[src/rtl/gate2_bist.sv]
// gate2_bist: clocked self-test controller for a 2-input combinational gate.
// Walks {a,b} through 00,01,10,11. Each vector is held SETTLE cycles, then the
// gate output c is sampled for one cycle and compared against TRUTH[{a,b}].
//
// Parameters:
//   TRUTH  - expected c per vector, bit index = {a,b} (default: OR)
//   SETTLE - cycles each vector is held before sampling, 1..15
// Ports:
//   clk       - rising-edge clock
//   rst_n     - asynchronous active-low reset
//   start     - run request, only honoured in IDLE
//   c         - gate-under-test output
//   a, b      - gate-under-test inputs (registered)
//   busy      - high while a run is in progress (WAIT/SAMPLE)
//   done      - one-cycle pulse at the end of a run
//   pass      - last run had no mismatches; valid from the cycle after done
//   fail_vec  - per-vector mismatch flags, bit index = {a,b}
//   err_count - number of mismatching vectors, 0..4
module gate2_bist #(
  parameter logic [3:0]  TRUTH  = 4'b1110,
  parameter int unsigned SETTLE = 2
) (
  input  logic       clk,
  input  logic       rst_n,
  input  logic       start,
  input  logic       c,
  output logic       a,
  output logic       b,
  output logic       busy,
  output logic       done,
  output logic       pass,
  output logic [3:0] fail_vec,
  output logic [2:0] err_count
);

  localparam int unsigned CNT_W = 4;
  localparam int unsigned VEC_W = 2;
  localparam int unsigned ERR_W = 3;
  localparam int unsigned NVEC  = 4;

  // SETTLE=0 is not supported; the reload value assumes SETTLE >= 1.
  localparam logic [CNT_W-1:0] CNT_LOAD = CNT_W'(SETTLE - 1);
  localparam logic [VEC_W-1:0] VEC_LAST = VEC_W'(NVEC - 1);

  typedef enum logic [1:0] {
    S_IDLE   = 2'd0,
    S_WAIT   = 2'd1,
    S_SAMPLE = 2'd2,
    S_DONE   = 2'd3
  } state_t;

  state_t             state_q, state_d;
  logic [CNT_W-1:0]   cnt_q, cnt_d;
  logic [VEC_W-1:0]   vec_q, vec_d;
  logic [VEC_W-1:0]   ab_q, ab_d;
  logic [NVEC-1:0]    fail_q, fail_d;
  logic [ERR_W-1:0]   err_q, err_d;
  logic               pass_q, pass_d;
  logic               busy_q, busy_d;
  logic               done_q, done_d;

  // State register and all datapath/output flops.
  always_ff @(posedge clk or negedge rst_n) begin
    if (!rst_n) begin
      state_q <= S_IDLE;
      cnt_q   <= '0;
      vec_q   <= '0;
      ab_q    <= '0;
      fail_q  <= '0;
      err_q   <= '0;
      pass_q  <= 1'b0;
      busy_q  <= 1'b0;
      done_q  <= 1'b0;
    end else begin
      state_q <= state_d;
      cnt_q   <= cnt_d;
      vec_q   <= vec_d;
      ab_q    <= ab_d;
      fail_q  <= fail_d;
      err_q   <= err_d;
      pass_q  <= pass_d;
      busy_q  <= busy_d;
      done_q  <= done_d;
    end
  end

  // Next-state and next-output logic.
  always_comb begin
    state_d = state_q;
    cnt_d   = cnt_q;
    vec_d   = vec_q;
    ab_d    = ab_q;
    fail_d  = fail_q;
    err_d   = err_q;
    pass_d  = pass_q;

    unique case (state_q)
      S_IDLE: begin
        if (start) begin
          vec_d   = '0;
          ab_d    = '0;
          cnt_d   = CNT_LOAD;
          fail_d  = '0;
          err_d   = '0;
          pass_d  = 1'b0;
          state_d = S_WAIT;
        end
      end

      S_WAIT: begin
        if (cnt_q == '0) begin
          state_d = S_SAMPLE;
        end else begin
          cnt_d = cnt_q - CNT_W'(1);
        end
      end

      S_SAMPLE: begin
        // At most four increments, so err_count tops out at 4 without wrapping.
        if (c != TRUTH[vec_q]) begin
          fail_d[vec_q] = 1'b1;
          err_d         = err_q + ERR_W'(1);
        end
        if (vec_q != VEC_LAST) begin
          vec_d   = vec_q + VEC_W'(1);
          ab_d    = vec_q + VEC_W'(1);
          cnt_d   = CNT_LOAD;
          state_d = S_WAIT;
        end else begin
          state_d = S_DONE;
        end
      end

      S_DONE: begin
        // fail_q already holds the last vector's result here.
        pass_d  = (fail_q == '0);
        ab_d    = '0;
        state_d = S_IDLE;
      end

      default: state_d = S_IDLE;
    endcase

    // Status flags are registered copies of the Moore decode of the next state.
    busy_d = (state_d == S_WAIT) || (state_d == S_SAMPLE);
    done_d = (state_d == S_DONE);
  end

  assign a         = ab_q[1];
  assign b         = ab_q[0];
  assign busy      = busy_q;
  assign done      = done_q;
  assign pass      = pass_q;
  assign fail_vec  = fail_q;
  assign err_count = err_q;

endmodule

[config.mk]
export PLATFORM = asap7
export DESIGN_NAME = gate2_bist
export DESIGN_NICKNAME = d
export VERILOG_FILES = /design/src/rtl/gate2_bist.sv
export SDC_FILE = /design/constraint.sdc
export NUM_CORES = 1
export LEC_CHECK = 0
export ABC_AREA = 1
export BUFFER_PORTS_ARGS = -buffer_cell BUFx4_ASAP7_75t_R
export CAP_MARGIN = 20
export CORE_AREA = 1 1 8.8 10.9
export CORNER = BC
export DETAILED_ROUTE_END_ITERATION = 6
export DIE_AREA = 0 0 9.8 11.9
export PLACE_DENSITY = 0.56
export SYNTH_ARGS = -nofsm -noshare
export SYNTH_HDL_FRONTEND = slang
export SYNTH_SLANG_ARGS = --single-unit
[constraint.sdc]
# times in ps, capacitances in fF
create_clock -name clk -period 165 [get_ports clk]
set_clock_uncertainty 15 [all_clocks]
set_input_delay 33 -clock clk [delete_from_list [all_inputs] [get_ports clk]]
set_output_delay 33 -clock clk [all_outputs]
set_load 5 [all_outputs]
== Word-level counts from Yosys, hierarchy flattened ==
Cells that the tools add are included.

* Bits in registers: 20
* Bits of input ports: 4
* Output and inout port bits: 12
* Word-level logic and storage cells: 65

* Add/sub/neg operators: 3
* $lt $le $gt $ge: 2
* Equality and inequality tests: 12
* Muxes and demuxes: 24
* Bitwise gates (word level): 1
* Reduce and logical (&&, ||, !) cells: 14

{| class="wikitable"
|+ Operators with widths
! cell !! count
|-
| $mux W4 || 5
|-
| $pmux W4 S3 || 1
|-
| $mux W2 || 5
|-
| $ne A2 B2 Y1 const B || 5
|-
| $reduce_and A3 Y1 || 3
|-
| $eq A2 B2 Y1 const B || 4
|-
| $logic_not A4 Y1 || 2
|-
| $pmux W2 S4 || 1
|-
| $pmux W4 S2 || 1
|-
| $mux W3 || 2
|-
| $pmux W2 S3 || 1
|-
| $pmux W3 S2 || 1
|-
| $reduce_bool A3 Y1 || 2
|-
| $eq A2 B1 Y1 const B || 2
|-
| $or A4 B4 Y4 || 1
|-
| $pmux W2 S2 || 1
|-
| $reduce_and A4 Y1 || 1
|-
| $reduce_bool A2 Y1 || 2
|-
| $sub A4 B1 Y4 const B || 1
|-
| $add A3 B1 Y3 const B || 1
|-
| $lt A2 B3 Y1 const B || 1
|-
| $mux W1 || 3
|-
| $add A2 B1 Y2 const B || 1
|-
| $bmux W1 S2 || 1
|-
| other kinds (8) || 8
|}

== Depth between registers and ports, before layout ==
Gate-level depths: netlist of the first run.

* Word-level depth: 7
* Gate-level depth with buffers: 7
* Mapped depth without buffers: 6

== Least setup slack after synthesis of the first run ==
Ideal clock, no wire load.

* Kind: register to register
* From: reg state_q[0]
* To: reg cnt_q[2]
* Library setup time: 15.0 ps
* Arrival time: 148.4 ps
* Required time: 135.0 ps
* Path slack: -13.3 ps
* Cell stages (with the launch flop): 7
* Path buffers: 0
* Cells stage by stage: DFFASRHQNx1 INVx2 NOR2x1 NAND2x1 NAND2x1 OAI21x1 NAND2x1

* Cells in the longest elaborated chain, start to end: 3
* Elaborated cells between the ends (all ways): 9
* Those cells by class: 5 x eq/ne; 1 x mux; 3 x reduce/logical

{| class="wikitable"
|+ RTL lines
! item !! RTL line !! source
|-
| start, declared || 52 || <nowiki>state_t state_q, state_d;</nowiki>
|-
| start signal, assigned || 75 || <nowiki>state_q <= state_d;</nowiki>
|-
| $eq A2 B2 Y1, or another cell as far along || 97 || <nowiki>unique case (state_q)</nowiki>
|-
| $ne A2 B2 Y1 (no source line) / $reduce_bool A3 Y1 (equally long branches) || - ||
|-
| $reduce_and A4 Y1 (no source line) || - ||
|-
| end signal, assigned || 76 || <nowiki>cnt_q <= cnt_d;</nowiki>
|-
| end, declared || 53 || <nowiki>logic [CNT_W-1:0] cnt_q, cnt_d;</nowiki>
|}

Parallel ways exist; a longest one is shown, timed or not.
A chain may end at the register's enable or synchronous reset.

== Worst setup path after layout of the first run ==
* From: reg vec_q[0]
* To: reg err_q[2] (netlist: err_count[2])

* Cells in the longest elaborated chain, start to end: 5

{| class="wikitable"
|+ RTL lines
! item !! RTL line !! source
|-
| start, declared || 54 || <nowiki>logic [VEC_W-1:0] vec_q, vec_d;</nowiki>
|-
| start signal, assigned || 77 || <nowiki>vec_q <= vec_d;</nowiki>
|-
| $bmux W1 S2 || 120 || <nowiki>if (c != TRUTH[vec_q]) begin</nowiki>
|-
| $mux W1 (not written as such) || 120 ||
|-
| $ne A1 B1 Y1 || 120 ||
|-
| $ne A2 B2 Y1 (no source line) || - ||
|-
| $reduce_and A3 Y1 (no source line) || - ||
|-
| end signal, assigned || 80 || <nowiki>err_q <= err_d;</nowiki>
|-
| end, declared || 57 || <nowiki>logic [ERR_W-1:0] err_q, err_d;</nowiki>
|}

Every way passes these cells. The select of a mux whose other input is x is not followed.

==> impl_metrics.env, run 1 <==
export IMPL_status="finished with violations"
export IMPL_violations="negative setup slack"
export IMPL_clkSinkCount=20
export IMPL_utilization_pct=37.0
export IMPL_p_leak_uw=0.0164
export IMPL_synth_avg_cell_area_sq_um=0.130
export IMPL_crit_type="reg -> reg"
export IMPL_rsz0062_at_grt="true"
export IMPL_period_share_pct=101
export IMPL_tns_ps=-9.66
export IMPL_vias_per_cell=4.66
export IMPL_die_h_um=11.9
export IMPL_drc_errors=0
export IMPL_grt_usage_pct=4.02
export IMPL_wirelength_m2_um=142
export IMPL_p_per_area_nw_per_um2=40400
export IMPL_final_hold_violation_count=0
export IMPL_synth_cells=144
export IMPL_layout_min_cycle_time_ps=167
export IMPL_max_stage_delay_ps=54
export IMPL_worst_pin_slew_ps=72.5
export IMPL_vias=1365
export IMPL_wl_per_cell_um=1.19
export IMPL_post_place_cells=271
export IMPL_clk_latency_ps=36
export IMPL_synth_area_sq_um=18.8
export IMPL_cp_num_buf_inv=1
export IMPL_syn_to_final_growth_pct=48.0
export IMPL_layout_cells_non_filler=293
export IMPL_cts_root_buf="BUFx2"
export IMPL_h_tree_depth=1
export IMPL_start_util_pct=25.0
export IMPL_synth_top_area_share_pct=40.4
export IMPL_n_antenna_cell=0
export IMPL_max_freq_mhz=5980
export IMPL_nets=226
export IMPL_layout_setup_ws_ps=-2.22
export IMPL_port_buffers=15
export IMPL_synthTopCellsByArea="DFFASRHQNx1 40%, OAI21x1 12%, NAND2x1 11%"
export IMPL_total_power_uw=1120
export IMPL_layout_drive_gt1_share_pct=38.9
export IMPL_cpMostUsedCell="NAND2x1"
export IMPL_final_cell_area_sq_um=27.8
export IMPL_synthArstFlopShare_pct=100
export IMPL_crit_arrival_ps=175
export IMPL_hpwl_um=272
export IMPL_end_kind="flop"
export IMPL_std_cell_rows=36
export IMPL_cts_made_buffers=3
export IMPL_die_w_um=9.80
export IMPL_die_area_sq_um=117
export IMPL_finalMaxSlewViolations=0
export IMPL_crit_path_cell_trace="NAND2x1 > XOR2x2 > NOR2x1 > BUFx6f > OAI21x1 > NAND2x1"
export IMPL_cts_tree="done"
export IMPL_clockBufferDepth=2
export IMPL_dr_wl_m4_um=15
export IMPL_crit_fanout=5
export IMPL_grt_pass1_vias=1376
export IMPL_ys_warn_count=1
export IMPL_worst_setup_path_start_kind="flop"
export IMPL_ys_types=21
export IMPL_core_area_sq_um=75.1
export IMPL_yosysTopAreaCell="DFFASRHQNx1"
export IMPL_grt_max_degree=21
export IMPL_cts_reportedPaths_clkPinSlew_ps=28
export IMPL_synth_ff_type="DFFASRHQNx1"
export IMPL_slew_headroom_pct=77.4
export IMPL_critPathRequiredTime_ps=173
export IMPL_ys_seq_elements=20
export IMPL_antenna_left=0
export IMPL_hp_class="in -> reg"
export IMPL_io_pins=16
export IMPL_grt_first_pass_wirelength_um=605
export IMPL_vdd_drop_max_mv=6.69
export IMPL_wl_m3_um=183
export IMPL_dr_first_iter_drc_count=26
export IMPL_setup_viol=9
export IMPL_gr_total_overflow=0
export IMPL_place_congestion=0.513
export IMPL_placed_area_sq_um=25.4
export IMPL_yosysSeqAreaShare_pct=40.4
export IMPL_drt_wl_total_um=348
export IMPL_crit_family="flip-flops"
export IMPL_cap_viol_max_count=0
export IMPL_cp_slowest_cell="DFFASRHQNx1"
export IMPL_dr_pass1_iters=2
-- timing repair --
action	CTS	global route
setup buffers	12	4
endpoints found under the setup margin	17	24
pin swaps	7	4
cloned	0	0
hold buffers	2	0
gates resized for setup	12	9
endpoints found under the hold margin	20	0
-- state kept, by name, summed over array words and instances (netlist names) --
register	count
ab_q	2
busy	1
cnt_q	4
done	1
err_count	3
fail_vec	4
pass	1
state_q	2
vec_q	2
-- final timing paths --
path	start	to	slack, ps	cells past startpoint
min in group asynchronous	rst_n	ab_q[0]	12	3
min reg2reg	cnt_q[3]	cnt_q[3]	24	1
max	vec_q[0]	err_count[2]	-2	6
min	start	ab_q[0]	9	4
max reg2reg	vec_q[0]	err_count[2]	-2	6
max in group asynchronous	rst_n	state_q[0]	101	3
-- logic make-up after synthesis --
logic type                share of synthesized area (%)
DFF                                                40.4
other                                             0.233
xor gates and xnor gates                           1.71
buffers and inverters                              8.70
and+or+nand+nor                                    26.9
AOI/OAI and AO/OA                                  22.0
-- Yosys cell counts (all sizes together) (2+ instances only) --
cell / number
NAND3: 3
XOR2: 2
BUF: 3
OA21: 3
DFFASRHQN: 20
NAND2: 25
AND2: 4
NOR2: 17
AO21: 5
OAI21: 20
INV: 30
AOI21: 8
-- cell usage in the layout, fill, tap and decap left out, drive strengths merged --
cell type | Yosys | routed
INV | 30 | 31
DFFASRHQN | 20 | 20
XOR2 | 2 | 2
NAND3 | 3 | 3
TIEHI | 1 | 20
OAI21 | 20 | 20
AND2 | 4 | 4
OA21 | 3 | 3
NOR3 | 1 | 1
NAND2 | 25 | 25
AO21 | 5 | 5
AOI21 | 8 | 8
AO22 | 1 | 1
AND4 | 1 | 1
BUF | 3 | 60
NOR2 | 17 | 17
-- routing by layer --
layer  share of wire (%)  GRT usage [%]  vias up
M1                     -              -      575
M2                    41           8.50      747
M3                    53           8.83       34
M4                   4.3           1.14        9
M5                   1.7          0.922        0
M6                     0              0        0
M7                     0              0        -
-- power by group --
part | internal (uW) | leakage (uW) | switching [uW]
Combinational | 350 | 0.0141 | 431
Clock | 28.3 | 0.000179 | 62.8
Sequential | 213 | 0.00212 | 38.4
Total | 591 | 0.0164 | 532
-- through the flow --
stage	worst slack, ps	hold WS (ps)
floorplan	-12.3	1.10
global placement	-3.26	23.9
detailed placement	-4.19	24.2
CTS	-3.25	8.28
global route	-8.37	8.31
finish	-2.22	8.90
-- area by class of cell --
type | count | area (sq um)
fill | 397 | 47.3
multi-input combinational | 90 | 9.64
sequential | 20 | 7.58
timing repair buffer | 57 | 5.83
tap | 72 | 2.10
inverter | 30 | 1.47
tie | 20 | 0.875
clock buffer | 3 | 0.219
clock inverter | 1 | 0.0729
-- worst reg2reg max path: cells and delay by family (launching register included) --
family | cells | stage delay, ps
compound gates | 1 | 9
flops | 1 | 54
buf+inv | 1 | 17
simple gates | 3 | 38
xor+xnor | 1 | 22
Note: power is estimated with default switching activity, not from simulation.
==> inputs of run 2 (changes only) <==
Settings changed: CORE_AREA 1 1 8.8 10.9 to 1 1 7.7 9.5, DIE_AREA 0 0 9.8 11.9 to 0 0 8.7 10.5, PLACE_DENSITY 0.56 to 0.67.
==> run 2 against run 1 <==
Net effect: the flow still finishes with violations (negative setup slack); fmax is 0.26% higher; count of clock-buffer cells in the layout is 1 higher; critical path type unchanged; routed wire length is 2.6% higher; non-clock buffer count is 2 lower; sequential power hardly changed; largest power group unchanged.
==> impl_metrics.env, run 2 (synthesis results as in run 1) <==
export IMPL_worst_setup_path_start_kind="flop"
export IMPL_max_stage_delay_ps=53
export IMPL_cpMostUsedCell="NAND2x1"
export IMPL_die_h_um=10.5
export IMPL_clockBufferDepth=2
export IMPL_wl_m3_um=197
export IMPL_p_clk_share_pct=9.8
export IMPL_grt_usage_pct=5.12
export IMPL_cts_root_buf="BUFx2"
export IMPL_grt_first_pass_wirelength_um=603
export IMPL_cts_reportedPaths_clkPinSlew_ps=25
export IMPL_final_cell_mix="35 x BUFx3, 22 x NAND2x1"
export IMPL_slew_headroom_pct=79.4
export IMPL_core_area_sq_um=55.6
export IMPL_holdCritStartpoint="start"
export IMPL_status="finished with violations"
export IMPL_antenna_left=0
export IMPL_worst_pin_slew_ps=66.0
export IMPL_die_area_sq_um=91.4
export IMPL_p_int_uw=596
export IMPL_hold_slack_ps=9.71
export IMPL_hpwl_um=270
export IMPL_vias_per_cell=4.94
export IMPL_violations="negative setup slack"
export IMPL_syn_to_final_growth_pct=44.7
export IMPL_endpoint="fail_vec[1]"
export IMPL_clk_latency_ps=34
export IMPL_gr_total_overflow=0
export IMPL_final_hold_violation_count=0
export IMPL_layout_min_cycle_time_ps=167
export IMPL_vdd_drop_max_mv=7.43
export IMPL_seqPwrFrac_pct=22.4
export IMPL_vias=1388
export IMPL_p_leak_uw=0.0158
export IMPL_die_w_um=8.70
export IMPL_h_tree_depth=1
export IMPL_finalMaxSlewViolations=0
export IMPL_timing_rr_end="fail_vec[1]"
export IMPL_comb_power_share_pct=67.8
export IMPL_place_congestion=0.497
export IMPL_wirelength_m2_um=123
export IMPL_p_per_area_nw_per_um2=41300
export IMPL_grt_max_degree=21
export IMPL_hp_class="in -> reg"
export IMPL_crit_type="reg -> reg"
export IMPL_dr_wl_m4_um=25
export IMPL_crit_path_cell_trace="NAND2x1 > XOR2x2 > NOR2x1 > BUFx6f > OAI21x1 > NAND2x1"
export IMPL_n_antenna_cell=0
export IMPL_setup_viol=7
export IMPL_io_pins=16
export IMPL_r2r_cells=6
export IMPL_cp_slowest_cell="DFFASRHQNx1"
export IMPL_drt_wl_total_um=357
export IMPL_max_freq_mhz=6000
export IMPL_period_share_pct=101
export IMPL_clkSinkCount=20
export IMPL_grt_pass1_vias=1410
export IMPL_p_sw_share_pct=47.0
export IMPL_dr_pass1_iters=2
export IMPL_port_buffers=15
export IMPL_wl_per_cell_um=1.27
export IMPL_end_kind="flop"
export IMPL_rsz0062_at_grt="true"
export IMPL_critPathRequiredTime_ps=172
export IMPL_std_cell_rows=31
export IMPL_multi_input_area_sq_um=9.70
export IMPL_p_sw_uw=527
export IMPL_drc_errors=0
export IMPL_cts_tree="done"
export IMPL_total_power_uw=1120
export IMPL_dr_first_iter_drc_count=17
export IMPL_r2r_setup_slack_ps=-2
export IMPL_crit_arrival_ps=174
export IMPL_crit_fanout=7
export IMPL_layout_setup_ws_ps=-1.78
export IMPL_cts_made_buffers=3
export IMPL_nets=224
export IMPL_cap_viol_max_count=0
export IMPL_layout_drive_gt1_share_pct=39.3
export IMPL_mostFrequentLayoutCell="BUFx3"
export IMPL_regArea_sq_um=7.58
export IMPL_final_fill_count=317
export IMPL_start_util_pct=33.8
export IMPL_startpoint="vec_q[1]"
export IMPL_r2r_start="vec_q[1]"
run 2: cell types whose count changed in the layout (fill, tap and decap cells not counted), sizes merged:
cell	delta
BUF	-1
INV	-1
run 2: worst max-delay path: cells and delay by family (launching register included):
family | cells | cell delay [ps]
flops | 1 | 53
simple gates | 3 | 37
xor+xnor | 1 | 22
buf+inv | 1 | 17
compound gates | 1 | 9
run 2: metal layers:
layer	share of wire (%)	global-route usage [%]	vias to the layer above
M7	0	0	-
M2	34	9.97	748
M5	3.1	2.01	0
M4	7.0	0.806	12
M3	55	11.8	57
M6	0	0	0
M1	-	-	571
run 2: layout make-up:
type / instances / area share, %
multi-input cells: 90 / 35.7
flip-flops and latches: 20 / 27.9
repair buffers: 55 / 19.6
well taps: 62 / 6.65
inverters: 30 / 5.47
tie cells: 20 / 3.22
clock buffers: 4 / 1.45
run 2: what timing repair did:
action                                 4_1_cts  5_1_grt
pin swaps                                    3       17
hold buffers                                 2        0
resized for setup                           12        8
setup endpoints to repair                   20       20
endpoints found under the hold margin       20        0
gates cloned                                 0        0
setup buffers                               10        5
run 2: worst min path at each step:
stage / endpoint / cells past startpoint
3_5_place_dp: cnt_q[3] / 1
3_3_place_gp: cnt_q[3] / 1
6_report: busy / 3
2_1_floorplan: ab_q[0] / 0
5_1_grt: busy / 3
4_1_cts: busy / 3
run 2: power by group through the flow:
stage / sequential [uW] / combinational, uW / clock (uW)
CTS: 253 / 748 / 112
detailed placement: 264 / 688 / 0
floorplan: 270 / 477 / 0
finish: 251 / 762 / 110
global placement: 262 / 687 / 0
global route: 255 / 796 / 116
run 2: through the flow:
step           TNS (ps)  util, %  setup WS [ps]  instances  instance area [sq um]
6_report          -7.38     48.9          -1.78        281                   27.2
5_1_grt           -51.0     48.9          -5.82        281                   27.2
4_1_cts           -1.36     47.9          -1.36        276                   26.6
3_5_place_dp      -15.7     44.8          -5.21        260                   24.9
3_3_place_gp      -9.82     44.8          -3.39        260                   24.9
2_1_floorplan      -129        -          -12.3        163                   19.6
==> inputs of run 3 (changes only) <==
--- a/constraint.sdc
+++ b/constraint.sdc
@@ -4,3 +4,3 @@
 set_input_delay 33 -clock clk [delete_from_list [all_inputs] [get_ports clk]]
 set_output_delay 33 -clock clk [all_outputs]
-set_load 5 [all_outputs]
+set_load 0.5 [all_outputs]
==> run 3 against run 2 <==
Net effect: the flow still finishes with violations (negative setup slack); count of clock-buffer cells in the layout unchanged; global-route usage shrank 0.12 points; power is 3.3% lower; critical path depth unchanged; die area did not move; non-clock buffer count down 4; register-to-register slack about the same; final area fell by 1.0%; sequential share of layout area up 0.29 points; sequential power about the same; critical endpoint is now cnt_q[1]; combinational power is 5.0% lower.
==> impl_metrics.env, run 3 (synthesis results as in run 1) <==
export IMPL_final_cell_mix="29 x BUFx3, 22 x NAND2x1, 21 x INVx1"
export IMPL_die_h_um=10.5
export IMPL_finalMaxSlewViolations=0
export IMPL_cap_viol_max_count=0
export IMPL_cts_reportedPaths_clkPinSlew_ps=25
export IMPL_slew_headroom_pct=78.9
export IMPL_crit_type="reg -> reg"
export IMPL_wirelength_m2_um=122
export IMPL_period_share_pct=101
export IMPL_h_tree_depth=1
export IMPL_p_per_area_nw_per_um2=40400
export IMPL_grt_usage_pct=5.00
export IMPL_vdd_drop_max_mv=7.27
export IMPL_nets=220
export IMPL_hpwl_um=270
export IMPL_final_fill_count=316
export IMPL_dp_slack_ps=-5.21
export IMPL_setup_viol=10
export IMPL_cp_slowest_cell="DFFASRHQNx1"
export IMPL_layout_drive_gt1_share_pct=37.7
export IMPL_crit_family="simple AND/OR/NAND/NOR gates"
export IMPL_max_stage_delay_ps=55
export IMPL_p_clk_share_pct=10.1
export IMPL_p_leak_uw=0.0155
export IMPL_end_kind="flop"
export IMPL_wl_m3_um=185
export IMPL_p_sw_uw=489
export IMPL_worst_setup_path_start_kind="flop"
export IMPL_hold_slack_ps=9.77
export IMPL_timing_rr_end="cnt_q[1]"
export IMPL_final_hold_violation_count=0
export IMPL_worst_pin_slew_ps=67.5
export IMPL_comb_power_share_pct=66.7
export IMPL_grt_max_degree=21
export IMPL_cts_made_buffers=3
export IMPL_rsz0062_at_grt="true"
export IMPL_layout_min_cycle_time_ps=167
export IMPL_clk_latency_ps=34
export IMPL_violations="negative setup slack"
export IMPL_max_freq_mhz=5990
export IMPL_endpoint="cnt_q[1]"
export IMPL_crit_fanout=5
export IMPL_cts_tree="done"
export IMPL_clkSinkCount=20
export IMPL_startpoint="state_q[0]"
export IMPL_place_congestion=0.497
export IMPL_start_util_pct=33.8
export IMPL_r2r_start="state_q[0]"
export IMPL_crit_arrival_ps=176
export IMPL_total_power_uw=1090
export IMPL_die_area_sq_um=91.4
export IMPL_mostFrequentLayoutCell="BUFx3"
export IMPL_die_w_um=8.70
export IMPL_dr_first_iter_drc_count=10
export IMPL_path_depth=6
export IMPL_highest_layer="M5"
export IMPL_clockBufferDepth=2
export IMPL_drc_errors=0
export IMPL_dr_wl_m4_um=24
export IMPL_vias_per_cell=4.86
export IMPL_gr_total_overflow=0
export IMPL_cts_root_buf="BUFx2"
export IMPL_cpMostUsedCell="NOR2x2"
export IMPL_dr_pass1_iters=2
export IMPL_utilization_pct=48.4
export IMPL_wl_per_cell_um=1.23
export IMPL_core_area_sq_um=55.6
export IMPL_port_buffers=15
export IMPL_vias=1346
export IMPL_antenna_left=0
export IMPL_p_int_uw=597
export IMPL_drt_wl_total_um=342
export IMPL_r2r_cells=6
export IMPL_crit_path_cell_trace="BUFx3 > NAND2x2 > NOR2x2 > NOR2x2 > NAND3x1 > NAND2x1"
export IMPL_grt_first_pass_wirelength_um=587
export IMPL_hp_class="in -> reg"
export IMPL_critPathRequiredTime_ps=174
export IMPL_n_antenna_cell=0
export IMPL_io_pins=16
export IMPL_cp_num_buf_inv=1
export IMPL_seqPwrFrac_pct=23.3
export IMPL_r2r_setup_slack_ps=-2
export IMPL_layout_setup_ws_ps=-2.07
export IMPL_std_cell_rows=31
export IMPL_status="finished with violations"
export IMPL_syn_to_final_growth_pct=43.2
export IMPL_p_sw_share_pct=45.1
export IMPL_grt_pass1_vias=1374
-- run 3: cell count changes in the layout (fill, tap and decap cells not counted), moves of 2 or more --
cell    delta
BUFx4f     -4
BUFx6f     +2
BUFx3      -6
BUFx4      +4
-- run 3: repair_timing --
action                     in CTS  in global routing
pin swaps                       3                 11
setup buffers                   4                  7
setup endpoints to repair      19                 17
gates resized for setup        10                  8
hold endpoints to repair       20                  0
hold buffers                    2                  0
-- run 3: cell type report --
class	count	area [sq um]	share of cell area (%)
multi-input cells	90	9.70	36.0
flip-flops and latches	20	7.58	28.2
repair buffers	51	5.04	18.8
well taps	62	1.81	6.72
inverters	30	1.50	5.58
tie cells	20	0.875	3.25
clock buffers	4	0.394	1.46
-- run 3: power groups by stage --
stage,logic (uW),clock network (uW),registers (uW)
6_report,724,109,253
4_1_cts,709,112,254
3_5_place_dp,651,0,264
5_1_grt,759,116,256
2_1_floorplan,440,0,270
3_3_place_gp,650,0,262
-- run 3: worst min path at each step --
stage                        start  slack, ps  cells past startpoint       end
after floorplan              rst_n          1                      0   ab_q[0]
after global placement    cnt_q[3]         24                      1  cnt_q[3]
after detailed placement  cnt_q[3]         24                      1  cnt_q[3]
after CTS                    start          8                      3      busy
after global routing         start          9                      3      busy
final                        start         10                      3      busy
-- run 3: stage by stage --
stage,TNS (ps),cells,area (sq um)
after floorplan,-129,163,19.6
after global placement,-9.82,260,24.9
after detailed placement,-15.7,260,24.9
after CTS,-0.418,270,26.1
after global routing,-64.5,277,26.9
final,-13.5,277,26.9
-- run 3: worst min-delay path, cell delays in order --
cell and delay, ps:
BUFx4 18, OAI21x1 12, NOR2x2 10
-- run 3: layer usage --
layer | global-route usage [%] | vias to the layer above
M3 | 11.6 | 53
M2 | 9.69 | 718
M1 | - | 563
M4 | 0.806 | 12
M6 | 0 | 0
M5 | 1.96 | 0
M7 | 0 | -
